[src/rtl/uart_tx_port.sv]
// Memory-mapped 8N1 UART transmitter with a small byte FIFO and a sticky overflow flag.
// Optional even-parity bit between data and stop: define UART_TX_PARITY_EN.
module uart_tx_port #(
    parameter int unsigned CLKS_PER_BIT = 234,
    parameter int unsigned FIFO_DEPTH   = 4
) (
    input  logic       clock,
    input  logic       resetn,
    input  logic       wr_en,
    input  logic [8:0] din,
    output logic [8:0] status,
    output logic       tx
);

    localparam int unsigned PW        = (FIFO_DEPTH > 1) ? $clog2(FIFO_DEPTH) : 1;
    localparam logic [2:0]  FULL_CNT  = 3'(FIFO_DEPTH);
    localparam logic [11:0] BAUD_LAST = 12'(CLKS_PER_BIT - 1);

    typedef enum logic [2:0] {
        IDLE,
        START,
        DATA,
`ifdef UART_TX_PARITY_EN
        PARITY,
`endif
        STOP
    } state_t;

    state_t          state_q, state_d;
    logic [11:0]     baud_q, baud_d;
    logic [2:0]      bit_q, bit_d;
    logic [7:0]      shift_q, shift_d;
    logic            tx_q, tx_d;
    logic            ovf_q, ovf_d;
    logic [PW-1:0]   wr_ptr_q, wr_ptr_d;
    logic [PW-1:0]   rd_ptr_q, rd_ptr_d;
    logic [2:0]      count_q, count_d;
    logic [7:0]      mem_q [FIFO_DEPTH];
`ifdef UART_TX_PARITY_EN
    logic            par_q, par_d;
`endif

    logic fifo_empty, fifo_full, baud_end, pop, push;

    assign fifo_empty = (count_q == 3'd0);
    assign fifo_full  = (count_q == FULL_CNT);
    assign baud_end   = (baud_q == BAUD_LAST);

    always_comb begin
        state_d = state_q;
        baud_d  = baud_q + 12'd1;
        bit_d   = bit_q;
        shift_d = shift_q;
        tx_d    = 1'b1;
        pop     = 1'b0;
`ifdef UART_TX_PARITY_EN
        par_d   = par_q;
`endif
        case (state_q)
            IDLE: begin
                baud_d = '0;
                if (!fifo_empty) begin
                    pop     = 1'b1;
                    state_d = START;
                end
            end
            START: begin
                tx_d = 1'b0;
                if (baud_end) begin
                    baud_d  = '0;
                    bit_d   = '0;
                    state_d = DATA;
                end
            end
            DATA: begin
                tx_d = shift_q[0];
                if (baud_end) begin
                    baud_d  = '0;
                    shift_d = shift_q >> 1;
                    bit_d   = bit_q + 3'd1;
                    if (bit_q == 3'd7) begin
`ifdef UART_TX_PARITY_EN
                        state_d = PARITY;
`else
                        state_d = STOP;
`endif
                    end
                end
            end
`ifdef UART_TX_PARITY_EN
            PARITY: begin
                tx_d = par_q;
                if (baud_end) begin
                    baud_d  = '0;
                    state_d = STOP;
                end
            end
`endif
            STOP: begin
                if (baud_end) begin
                    baud_d = '0;
                    // Pop straight into the next start bit so frames stay contiguous.
                    if (!fifo_empty) begin
                        pop     = 1'b1;
                        state_d = START;
                    end else begin
                        state_d = IDLE;
                    end
                end
            end
            default: state_d = IDLE;
        endcase

        if (pop) begin
            shift_d = mem_q[rd_ptr_q];
`ifdef UART_TX_PARITY_EN
            par_d   = ^mem_q[rd_ptr_q];
`endif
        end

        // A pop in the same cycle frees a slot, so a write to a full FIFO is still accepted.
        push  = wr_en & ~din[8] & (~fifo_full | pop);
        ovf_d = ovf_q;
        if (wr_en && din[8])
            ovf_d = 1'b0;
        else if (wr_en && fifo_full && !pop)
            ovf_d = 1'b1;

        wr_ptr_d = wr_ptr_q + PW'(push);
        rd_ptr_d = rd_ptr_q + PW'(pop);
        count_d  = count_q + 3'(push) - 3'(pop);
    end

    always_ff @(posedge clock or negedge resetn) begin
        if (!resetn) begin
            state_q  <= IDLE;
            baud_q   <= '0;
            bit_q    <= '0;
            shift_q  <= '0;
            tx_q     <= 1'b1;
            ovf_q    <= 1'b0;
            wr_ptr_q <= '0;
            rd_ptr_q <= '0;
            count_q  <= '0;
`ifdef UART_TX_PARITY_EN
            par_q    <= 1'b0;
`endif
        end else begin
            state_q  <= state_d;
            baud_q   <= baud_d;
            bit_q    <= bit_d;
            shift_q  <= shift_d;
            tx_q     <= tx_d;
            ovf_q    <= ovf_d;
            wr_ptr_q <= wr_ptr_d;
            rd_ptr_q <= rd_ptr_d;
            count_q  <= count_d;
`ifdef UART_TX_PARITY_EN
            par_q    <= par_d;
`endif
        end
    end

    always_ff @(posedge clock) begin
        if (push)
            mem_q[wr_ptr_q] <= din[7:0];
    end

`ifdef UART_TX_PARITY_EN
    assign status = {1'b1, ovf_q, count_q, fifo_empty, fifo_full, (state_q != IDLE)};
`else
    assign status = {1'b0, ovf_q, count_q, fifo_empty, fifo_full, (state_q != IDLE)};
`endif
    assign tx = tx_q;

endmodule

[config.mk]
export PLATFORM = asap7
export DESIGN_NAME = uart_tx_port
export DESIGN_NICKNAME = d
export VERILOG_FILES = /design/src/rtl/uart_tx_port.sv
export SDC_FILE = /design/constraint.sdc
export NUM_CORES = 1
export LEC_CHECK = 0
export ABC_CLOCK_PERIOD_IN_PS = 320
export BUFFER_PORTS_ARGS = -buffer_cell BUFx2_ASAP7_75t_R
export CORE_ASPECT_RATIO = 0.5
export CORE_MARGIN = 1
export CORE_UTILIZATION = 44
export CORNER = BC
export DETAILED_ROUTE_END_ITERATION = 16
export GPL_TIMING_DRIVEN = 0
export RECOVER_POWER = 50
export SLEW_MARGIN = 20
export SYNTH_ARGS = -nofsm -noshare
export SYNTH_HDL_FRONTEND = slang
export SYNTH_SLANG_ARGS = --single-unit
[constraint.sdc]
# times in ps, capacitances in fF
create_clock -name clock -period 320 [get_ports clock]
set_clock_uncertainty 10 [all_clocks]
set_input_delay 0 -clock clock [delete_from_list [all_inputs] [get_ports clock]]
set_output_delay 0 -clock clock [all_outputs]
set_load 5 [all_outputs]
==> results of run 1 <==
==> cell usage in the layout, fill, tap and decap left out, drive strengths merged, types with 9 or more instances in the layout <==
cell type	count
TIEHI	34
DFFHQN	32
INV	57
OA211	29
AO21	43
OA21	18
NAND2	21
NOR2	14
DFFASRHQN	34
AND4	11
BUF	100
XNOR2	9
AND2	9
AO211	16
AND3	13
==> area by class of cell <==
class                   count  area, um^2
clock buffers              11        1.06
tie cells                  36        1.57
well taps                  56        1.63
fillers                   629        55.0
plain buffers              24        2.30
multi-input cells         233        27.2
repair buffers             65        4.74
clock inverters             4       0.292
inverters                  53        2.38
flip-flops and latches     66        22.2
==> how the worst max path moves through the flow <==
stage | start | cells after the start | to
2_1_floorplan | count_q[0]$_DFF_PN0_ | 8 | count_q[2]$_DFF_PN0_
3_3_place_gp | count_q[0]$_DFF_PN0_ | 8 | count_q[2]$_DFF_PN0_
6_report | count_q[2]$_DFF_PN0_ | 8 | count_q[2]$_DFF_PN0_
3_5_place_dp | count_q[0]$_DFF_PN0_ | 8 | count_q[2]$_DFF_PN0_
5_1_grt | count_q[2]$_DFF_PN0_ | 8 | count_q[2]$_DFF_PN0_
4_1_cts | count_q[0]$_DFF_PN0_ | 8 | count_q[2]$_DFF_PN0_
==> cells in the mapped netlist, types with 2 or more instances <==
cell type	n	area, um^2
INVx1_ASAP7_75t_R	47	2.06
AO21x1_ASAP7_75t_R	36	3.15
DFFASRHQNx1_ASAP7_75t_R	34	12.9
DFFHQNx1_ASAP7_75t_R	32	9.33
OA211x2_ASAP7_75t_R	29	3.38
NAND2x1_ASAP7_75t_R	20	1.75
OA21x2_ASAP7_75t_R	18	1.84
AO211x2_ASAP7_75t_R	16	3.73
BUFx2_ASAP7_75t_R	14	1.02
NOR2x1_ASAP7_75t_R	14	1.22
AND3x1_ASAP7_75t_R	13	1.14
AND4x1_ASAP7_75t_R	11	1.12
XNOR2x2_ASAP7_75t_R	9	1.44
AND2x2_ASAP7_75t_R	8	0.700
AO21x2_ASAP7_75t_R	7	0.714
AOI21x1_ASAP7_75t_R	7	0.816
OR3x1_ASAP7_75t_R	7	0.612
AOI211x1_ASAP7_75t_R	6	1.05
OAI21x1_ASAP7_75t_R	6	0.700
BUFx6f_ASAP7_75t_R	5	0.729
INVx2_ASAP7_75t_R	5	0.292
OR2x2_ASAP7_75t_R	4	0.350
NAND3x1_ASAP7_75t_R	3	0.481
BUFx3_ASAP7_75t_R	2	0.175
BUFx4f_ASAP7_75t_R	2	0.233
NOR3x1_ASAP7_75t_R	2	0.321
OR5x1_ASAP7_75t_R	2	0.233
XOR2x2_ASAP7_75t_R	2	0.321
==> sequential cells by signal (all words and copies together), names as in the netlist <==
register / cells
wr_ptr_q: 2
baud_q: 12
count_q: 3
ovf_q: 1
rd_ptr_q: 2
tx: 1
mem_q: 32
shift_q: 8
state_q: 2
bit_q: 3
==> per-stage QoR <==
stage	setup WS [ps]	area (um^2)	utilization	total power, mW
6_report	49.3	63.4	0.535	1.13
5_1_grt	41.7	63.4	0.535	1.16
4_1_cts	56.4	63.6	0.537	1.13
3_5_place_dp	58.2	58.9	0.498	0.928
3_3_place_gp	57.8	58.9	0.498	0.920
2_1_floorplan	74.7	55.9	-	0.863
==> per-layer routing <==
metal  vias up  wire [um]  part of all wire  GRT usage
M6           0          0                 0          0
M2        2216        447              0.42      0.171
M7           -          0                 0          0
M5           0         21             0.020     0.0195
M4          25         58             0.054     0.0219
M1        1489          -                 -          -
M3         156        538              0.50      0.158
==> power by group through the flow <==
| stage | sequential [mW] | clock, mW | combinational [mW] |
|---|---|---|---|
| 2_1_floorplan | 0.496 | 0 | 0.367 |
| 3_3_place_gp | 0.502 | 0 | 0.418 |
| 3_5_place_dp | 0.504 | 0 | 0.424 |
| 4_1_cts | 0.495 | 0.197 | 0.441 |
| 5_1_grt | 0.498 | 0.207 | 0.457 |
| 6_report | 0.493 | 0.195 | 0.439 |
==> logic make-up (layout without fill, tap and decap cells) <==
kind of cell / after synthesis / count (layout) / synth area share
buf+inv: 77 / 157 / 0.0890
other cells: 2 / 36 / 0.00161
compound gates: 130 / 130 / 0.297
flops: 66 / 66 / 0.408
simple gates: 91 / 91 / 0.168
fa+ha+maj: 1 / 1 / 0.00375
xor+xnor: 11 / 11 / 0.0324
==> worst max-delay path, stage by stage (launching register included) <==
cell and delay [ps]:
DFFASRHQNx1_ASAP7_75t_R 59, NAND3x2_ASAP7_75t_R 22, INVx1_ASAP7_75t_R 20, NOR2x1_ASAP7_75t_R 19, AO31x2_ASAP7_75t_R 35, BUFx2_ASAP7_75t_R 30
AND2x2_ASAP7_75t_R 20, FAx1_ASAP7_75t_R 16, XNOR2x2_ASAP7_75t_R 24
==> tab_implementation.tex, run 1 <==
\begin{tabular}{lr}
\hline
Metric & Value \\
\hline
\multicolumn{2}{l}{\textbf{Clock network}} \\
\quad \# resized after CTS & 0 \\
\quad Num Clock Sinks & 66 \\
\quad Clock tree from TritonCTS & done \\
\quad Total setup buffers inserted after CTS & 0 \\
\quad Number of buffers inserted by hold repair at cts & 46 \\
\quad Clk Latency, worst-skew pair & 46 ps \\
\quad Maximum number of buffers from clock root to sink & 2 \\
\quad Root buffer cell & BUFx4\_ASAP7\_75t\_R \\
\quad Number of buffers inserted during clock tree synthesis & 9 \\
\quad Clk slew on worst S/H paths & 17 ps \\
\quad H-Tree Level Count & 3 \\
\multicolumn{2}{l}{\textbf{Power}} \\
\quad Power density over cell area & 17,800 nW/um\^{}2 \\
\quad Leakage power of the design & 34.9 nW \\
\quad Switching part of the total power & 0.345 \\
\quad Power Internal & 0.738 mW \\
\quad Worst IR Drop VDD & 3910 uV \\
\quad Switching power total & 0.389 mW \\
\quad Clock group share of total power & 0.173 \\
\quad Share of total power in combinational logic & 0.389 \\
\quad Sequential cell fraction of total power & 0.437 \\
\multicolumn{2}{l}{\textbf{Synthesis}} \\
\quad Area of the mapped netlist & 54.4 um\^{}2 \\
\quad Post-synthesis async set-or-reset flop share & 0.515 \\
\quad Yosys reg bits & 66 \\
\quad Dominant register cell in the synthesized netlist & DFFASRHQNx1\_ASAP7\_75t\_R \\
\quad YS warnings & 1 \\
\quad Cell count after synthesis & 378 \\
\quad Distinct cell type count of the synthesized netlist & 45 \\
\quad Sequential cell area fraction in the yosys report & 0.408 \\
\quad Mapped Avg Cell Area & 0.144 um\^{}2 \\
\multicolumn{2}{l}{\textbf{Critical path}} \\
\quad Register-to-register setup slack & 49 ps \\
\quad Reg-to-Reg Start & count\_q[2]\$\_DFF\_PN0\_ \\
\quad Critical path data arrival time & 295 ps \\
\quad Highest fanout seen on the critical path & 10 \\
\quad Kind of critical path & reg2reg \\
\quad Required time of the critical path & 344 ps \\
\quad Category of the worst setup path launch point & flip-flop \\
\quad FF-to-FF End & count\_q[2]\$\_DFF\_PN0\_ \\
\quad Worst reg-to-reg path cell count & 8 \\
\quad Capturing element type of the critical path & flip-flop \\
\multicolumn{2}{l}{\textbf{Route}} \\
\quad DRC & 0 \\
\quad First-iteration detailed-routing DRC count & 89 \\
\quad Iteration count of the initial detailed-routing pass & 4 \\
\quad Number of nets still failing antenna checks after routing & 0 \\
\quad Per-cell routed wire length & 1.95 um \\
\quad Per-cell via count in the routed design & 7.09 \\
\quad Overall via count from detail\_route & 3,886 \\
\quad Post-Route WL & 1070 um \\
\multicolumn{2}{l}{\textbf{STA}} \\
\quad RSZ-0062 raised after global routing & no \\
\quad Post-Route Setup TNS & 0 ps \\
\quad Crit share post-route & 0.846 \\
\quad Final setup vio count & 0 \\
\quad Fin. Hold Viols & 0 \\
\quad Max Transition Viols Final & 0 \\
\quad Maximum frequency from static timing analysis & 3690 MHz \\
\quad Worst hold slack across all endpoints & 6.28 ps \\
\quad Worst slew margin relative to its limit & 0.641 \\
\quad Slew of the pin with the lowest slew margin & 115 ps \\
\quad Time the worst path needs with I/O delays and setup & 271 ps \\
\multicolumn{2}{l}{\textbf{Place}} \\
\quad HPWL after detailed placement & 754 um \\
\quad Cell count after placement & 487 \\
\quad Placer Congestion & 0.554 \\
\quad Count of port buffers added during placement & 19 \\
\multicolumn{2}{l}{\textbf{Floorplan}} \\
\quad Starting density of the core & 0.459 \\
\quad Top-Level Pins & 22 \\
\quad Die Footprint & 175 um\^{}2 \\
\quad Total number of placement rows & 28 \\
\quad Horiz. Die Dim & 17.7 um \\
\quad Floorplan die height & 9.86 um \\
\quad Area of the placeable core & 118 um\^{}2 \\
\multicolumn{2}{l}{\textbf{Outcome}} \\
\quad Result of the run & finished, final reports clean \\
\multicolumn{2}{l}{\textbf{GRT}} \\
\quad Global-route wire length before repair & 1710 um \\
\quad Total track usage & 0.0764 \\
\quad Largest net degree at the start of global routing & 35 \\
\quad Remaining Overflow, GRT & 0 \\
\quad Number of global-route vias before repair & 3,611 \\
\multicolumn{2}{l}{\textbf{Layout}} \\
\quad Area added between synthesis and finish & 16.5\% \\
\quad Number of diodes & 0 \\
\quad Post-layout nets & 501 \\
\quad Non-filler instance count after layout & 548 \\
\quad Share of final-layout standard cells stronger than drive strength 1 & 0.415 \\
\multicolumn{2}{l}{\textbf{Hold path}} \\
\quad Min-Delay Path Depth & 6 \\
\quad Path type of the worst min-delay path & in2reg \\
\quad End point of the most critical hold path & mem\_q[0][4]\$\_DFFE\_PP\_ \\
\quad Hold path startpoint & din[4] \\
\multicolumn{2}{l}{\textbf{Run}} \\
\quad Maximum Capacitance Violations & 0 \\
\hline
\end{tabular}
No activity file was read; power rests on OpenSTA's default activity.
==> inputs of run 2 (changes only) <==
Settings changed: ABC_CLOCK_PERIOD_IN_PS 320 to 230.
Clock period 320 ps to 230 ps, I/O delays scaled along.
==> run 2 against run 1 <==
  * The flow now finishes with violations (setup timing)
  * Setup slack got worse by 52 ps
  * Sequential cell count did not move
  * Routed wire length rose by 3.4%
  * Worst hold slack got worse by 2.0 ps
  * Power rose by 45%
  * Core utilization rose by 3.2 points
  * Register-to-register slack got worse by 52 ps
  * Non-clock buffer count rose by 30
  * Sequential power rose by 37%
  * Critical path depth fell by 1
  * Critical endpoint unchanged
==> tab_implementation.tex, run 2 (synthesis results as in run 1) <==
\begin{tabular}{lr}
\hline
Metric & Value \\
\hline
\multicolumn{2}{l}{\textbf{Layout}} \\
\quad Number of diodes & 0 (unchanged) \\
\quad Core Util, Final & 0.568 (+0.0324) \\
\quad Post-layout nets & 531 (+6.0\%) \\
\quad Most common cell after layout, fill and taps aside & BUFx2\_ASAP7\_75t\_R \\
\quad Share of final-layout standard cells stronger than drive strength 1 & 0.469 (+0.0547) \\
\quad Area added between synthesis and finish & 23.6\% \\
\quad Most frequent cells in the layout & BUFx2\_ASAP7\_75t\_R, INVx1\_ASAP7\_75t\_R, AO21x1\_ASAP7\_75t\_R \\
\quad Non-Filler Cell Area, Final & 67.2 um\^{}2 (+6.1\%) \\
\quad Largest registers & mem\_q (32), baud\_q (12), shift\_q (8) \\
\quad Largest register by flop count & mem\_q \\
\quad Non-filler instance count after layout & 578 (+5.5\%) \\
\quad Number of flip-flops under the largest register name & 32 (unchanged) \\
\multicolumn{2}{l}{\textbf{Clock network}} \\
\quad Clk Latency, worst-skew pair & 47 ps (about the same) \\
\quad Root buffer cell & BUFx4\_ASAP7\_75t\_R \\
\quad Num Clock Sinks & 66 (unchanged) \\
\quad Clock tree from TritonCTS & done \\
\quad Number of buffers inserted during clock tree synthesis & 9 (unchanged) \\
\quad Clk slew on worst S/H paths & 17 ps (about the same) \\
\quad Maximum number of buffers from clock root to sink & 2 (unchanged) \\
\quad H-Tree Level Count & 3 (unchanged) \\
\multicolumn{2}{l}{\textbf{STA}} \\
\quad Post-Route Setup TNS & -2.80 ps (-2.80 ps) \\
\quad Fin. Hold Viols & 0 (unchanged) \\
\quad Time the worst path needs with I/O delays and setup & 233 ps (-37.9 ps) \\
\quad Final worst setup slack & -2.80 ps (-52.1 ps) \\
\quad Maximum frequency from static timing analysis & 4300 MHz (+16\%) \\
\quad RSZ-0062 raised after global routing & yes \\
\quad Worst hold slack across all endpoints & 4.23 ps (-2.05 ps) \\
\quad Worst slew margin relative to its limit & 0.629 (-0.0125) \\
\quad Crit share post-route & 1.01 (+0.166) \\
\quad Slew of the pin with the lowest slew margin & 119 ps (+3.99 ps) \\
\quad Final setup vio count & 1 (+1) \\
\quad Max Transition Viols Final & 0 (unchanged) \\
\multicolumn{2}{l}{\textbf{Critical path}} \\
\quad Critical path data arrival time & 255 ps (-40 ps) \\
\quad Worst reg-to-reg path cell count & 7 (-1) \\
\quad FF-to-FF End & count\_q[2]\$\_DFF\_PN0\_ \\
\quad Category of the worst setup path launch point & flip-flop \\
\quad CP max-delay cell & DFFASRHQNx1\_ASAP7\_75t\_R \\
\quad Peak per-stage delay on the critical path & 47 ps (-12 ps) \\
\quad Highest fanout seen on the critical path & 4 (-6) \\
\quad Required time of the critical path & 252 ps (-92 ps) \\
\quad Cells along the critical path & AND4x1 > AND5x2 > AO31x2 > AO22x2 > NAND2x2 > FAx1 > XNOR2x2 \\
\quad Kind of critical path & reg2reg \\
\quad Register-to-register setup slack & -3 ps (-52 ps) \\
\quad Reg-to-Reg Start & baud\_q[8]\$\_DFF\_PN0\_ \\
\quad Capturing element type of the critical path & flip-flop \\
\multicolumn{2}{l}{\textbf{Place}} \\
\quad DP Worst Slack & -17.9 ps (-76.1 ps) \\
\quad Placer Congestion & 0.556 (+0.31\%) \\
\quad HPWL after detailed placement & 739 um (-1.9\%) \\
\quad Count of port buffers added during placement & 19 (unchanged) \\
\quad Placement Cell Area & 59.1 um\^{}2 (+0.27\%) \\
\quad Cell count after placement & 487 (unchanged) \\
\multicolumn{2}{l}{\textbf{GRT}} \\
\quad Number of global-route vias before repair & 3,709 (+2.7\%) \\
\quad Global-route wire length before repair & 1750 um (+2.5\%) \\
\quad Largest net degree at the start of global routing & 35 (unchanged) \\
\quad Remaining Overflow, GRT & 0 (unchanged) \\
\quad Total track usage & 0.0784 (+0.00205) \\
\multicolumn{2}{l}{\textbf{Floorplan}} \\
\quad Die Footprint & 175 um\^{}2 (unchanged) \\
\quad Top-Level Pins & 22 (unchanged) \\
\quad Area of the placeable core & 118 um\^{}2 (unchanged) \\
\quad Floorplan die height & 9.86 um (unchanged) \\
\quad Total number of placement rows & 28 (unchanged) \\
\quad Horiz. Die Dim & 17.7 um (unchanged) \\
\quad Starting density of the core & 0.459 (unchanged) \\
\multicolumn{2}{l}{\textbf{Power}} \\
\quad Worst IR Drop VDD & 5660 uV (+45\%) \\
\quad Power density over cell area & 24,200 nW/um\^{}2 (+36\%) \\
\quad Leakage power of the design & 40.0 nW (+14\%) \\
\quad Design Power & 1.63 mW (+45\%) \\
\multicolumn{2}{l}{\textbf{Route}} \\
\quad First-iteration detailed-routing DRC count & 63 (-29\%) \\
\quad Iteration count of the initial detailed-routing pass & 3 (-1) \\
\quad Per-cell routed wire length & 1.91 um (-2.0\%) \\
\quad Number of nets still failing antenna checks after routing & 0 (unchanged) \\
\quad Overall via count from detail\_route & 4,017 (+3.4\%) \\
\quad Post-Route WL & 1100 um (+3.4\%) \\
\quad Per-cell via count in the routed design & 6.95 (-2.0\%) \\
\quad DRC & 0 (unchanged) \\
\multicolumn{2}{l}{\textbf{Outcome}} \\
\quad Result of the run & complete, but fails checks \\
\quad Failing checks & setup timing \\
\multicolumn{2}{l}{\textbf{Hold path}} \\
\quad Path type of the worst min-delay path & in2async \\
\multicolumn{2}{l}{\textbf{Run}} \\
\quad Maximum Capacitance Violations & 0 (unchanged) \\
\hline
\end{tabular}
==> run 2: cell count changes in the layout (fill, tap and decap cells not counted), moves of 2 or more <==
cell / previous run / this run
BUFx3_ASAP7_75t_R: 2 / 34
BUFx2_ASAP7_75t_R: 83 / 77
BUFx6f_ASAP7_75t_R: 4 / 7
INVx1_ASAP7_75t_R: 50 / 47
INVx3_ASAP7_75t_R: 5 / 7
NAND2x1_ASAP7_75t_R: 21 / 19
NAND2x2_ASAP7_75t_R: 0 / 2
NAND3x1_ASAP7_75t_R: 3 / 1
NAND3x2_ASAP7_75t_R: 1 / 3
==> run 2: layout make-up <==
type                    count  area [um^2]
tie cells                  36         1.57
clock buffers              12         1.18
multi-input cells         233         27.8
fillers                   613         51.2
flip-flops and latches     66         22.2
inverters                  53         2.46
clock inverters             3        0.219
plain buffers              22         2.46
repair buffers             97         7.64
well taps                  56         1.63
==> run 2: worst max path at each step <==
stage	from	end	slack [ps]	cells after the start
floorplan	count_q[1]$_DFF_PN0_	count_q[2]$_DFF_PN0_	-1	8
CTS	baud_q[8]$_DFF_PN0_	count_q[2]$_DFF_PN0_	-4	7
finish	baud_q[8]$_DFF_PN0_	count_q[2]$_DFF_PN0_	-3	7
detailed placement	baud_q[5]$_DFF_PN0_	mem_q[0][5]$_DFFE_PP_	-18	6
global placement	baud_q[5]$_DFF_PN0_	mem_q[0][5]$_DFFE_PP_	-16	6
global route	baud_q[8]$_DFF_PN0_	count_q[2]$_DFF_PN0_	-10	7
==> run 2: per-layer routing <==
layer,GRT usage,vias up,wire (um)
M7,0,-,0
M6,0,0,0
M3,0.166,190,565
M2,0.172,2256,450
M4,0.0212,24,63
M5,0.0205,0,24
M1,-,1547,-
==> run 2: power by group <==
part / total [mW] / switching, mW / internal, mW / leakage [nW]
Combinational: 0.674 / 0.320 / 0.353 / 30.4
Sequential: 0.677 / 0.0807 / 0.596 / 8.55
Clock: 0.279 / 0.158 / 0.121 / 1.01
==> run 2: what timing repair did <==
action,CTS,global route
cloned,0,1
setup buffers,12,21
pin swaps,11,14
endpoints found under the setup margin,42,32
hold endpoints to repair,69,0
gates resized for setup,2,10
hold buffers,44,0
==> run 2: worst max-delay path, delay by kind of cell (launching register included) <==
kind | cells | cell delay [ps]
AOI/OAI and AO/OA | 2 | 45
xor gates and xnor gates | 1 | 25
adders and majority gates | 1 | 19
DFF | 1 | 47
and+or+nand+nor | 3 | 72
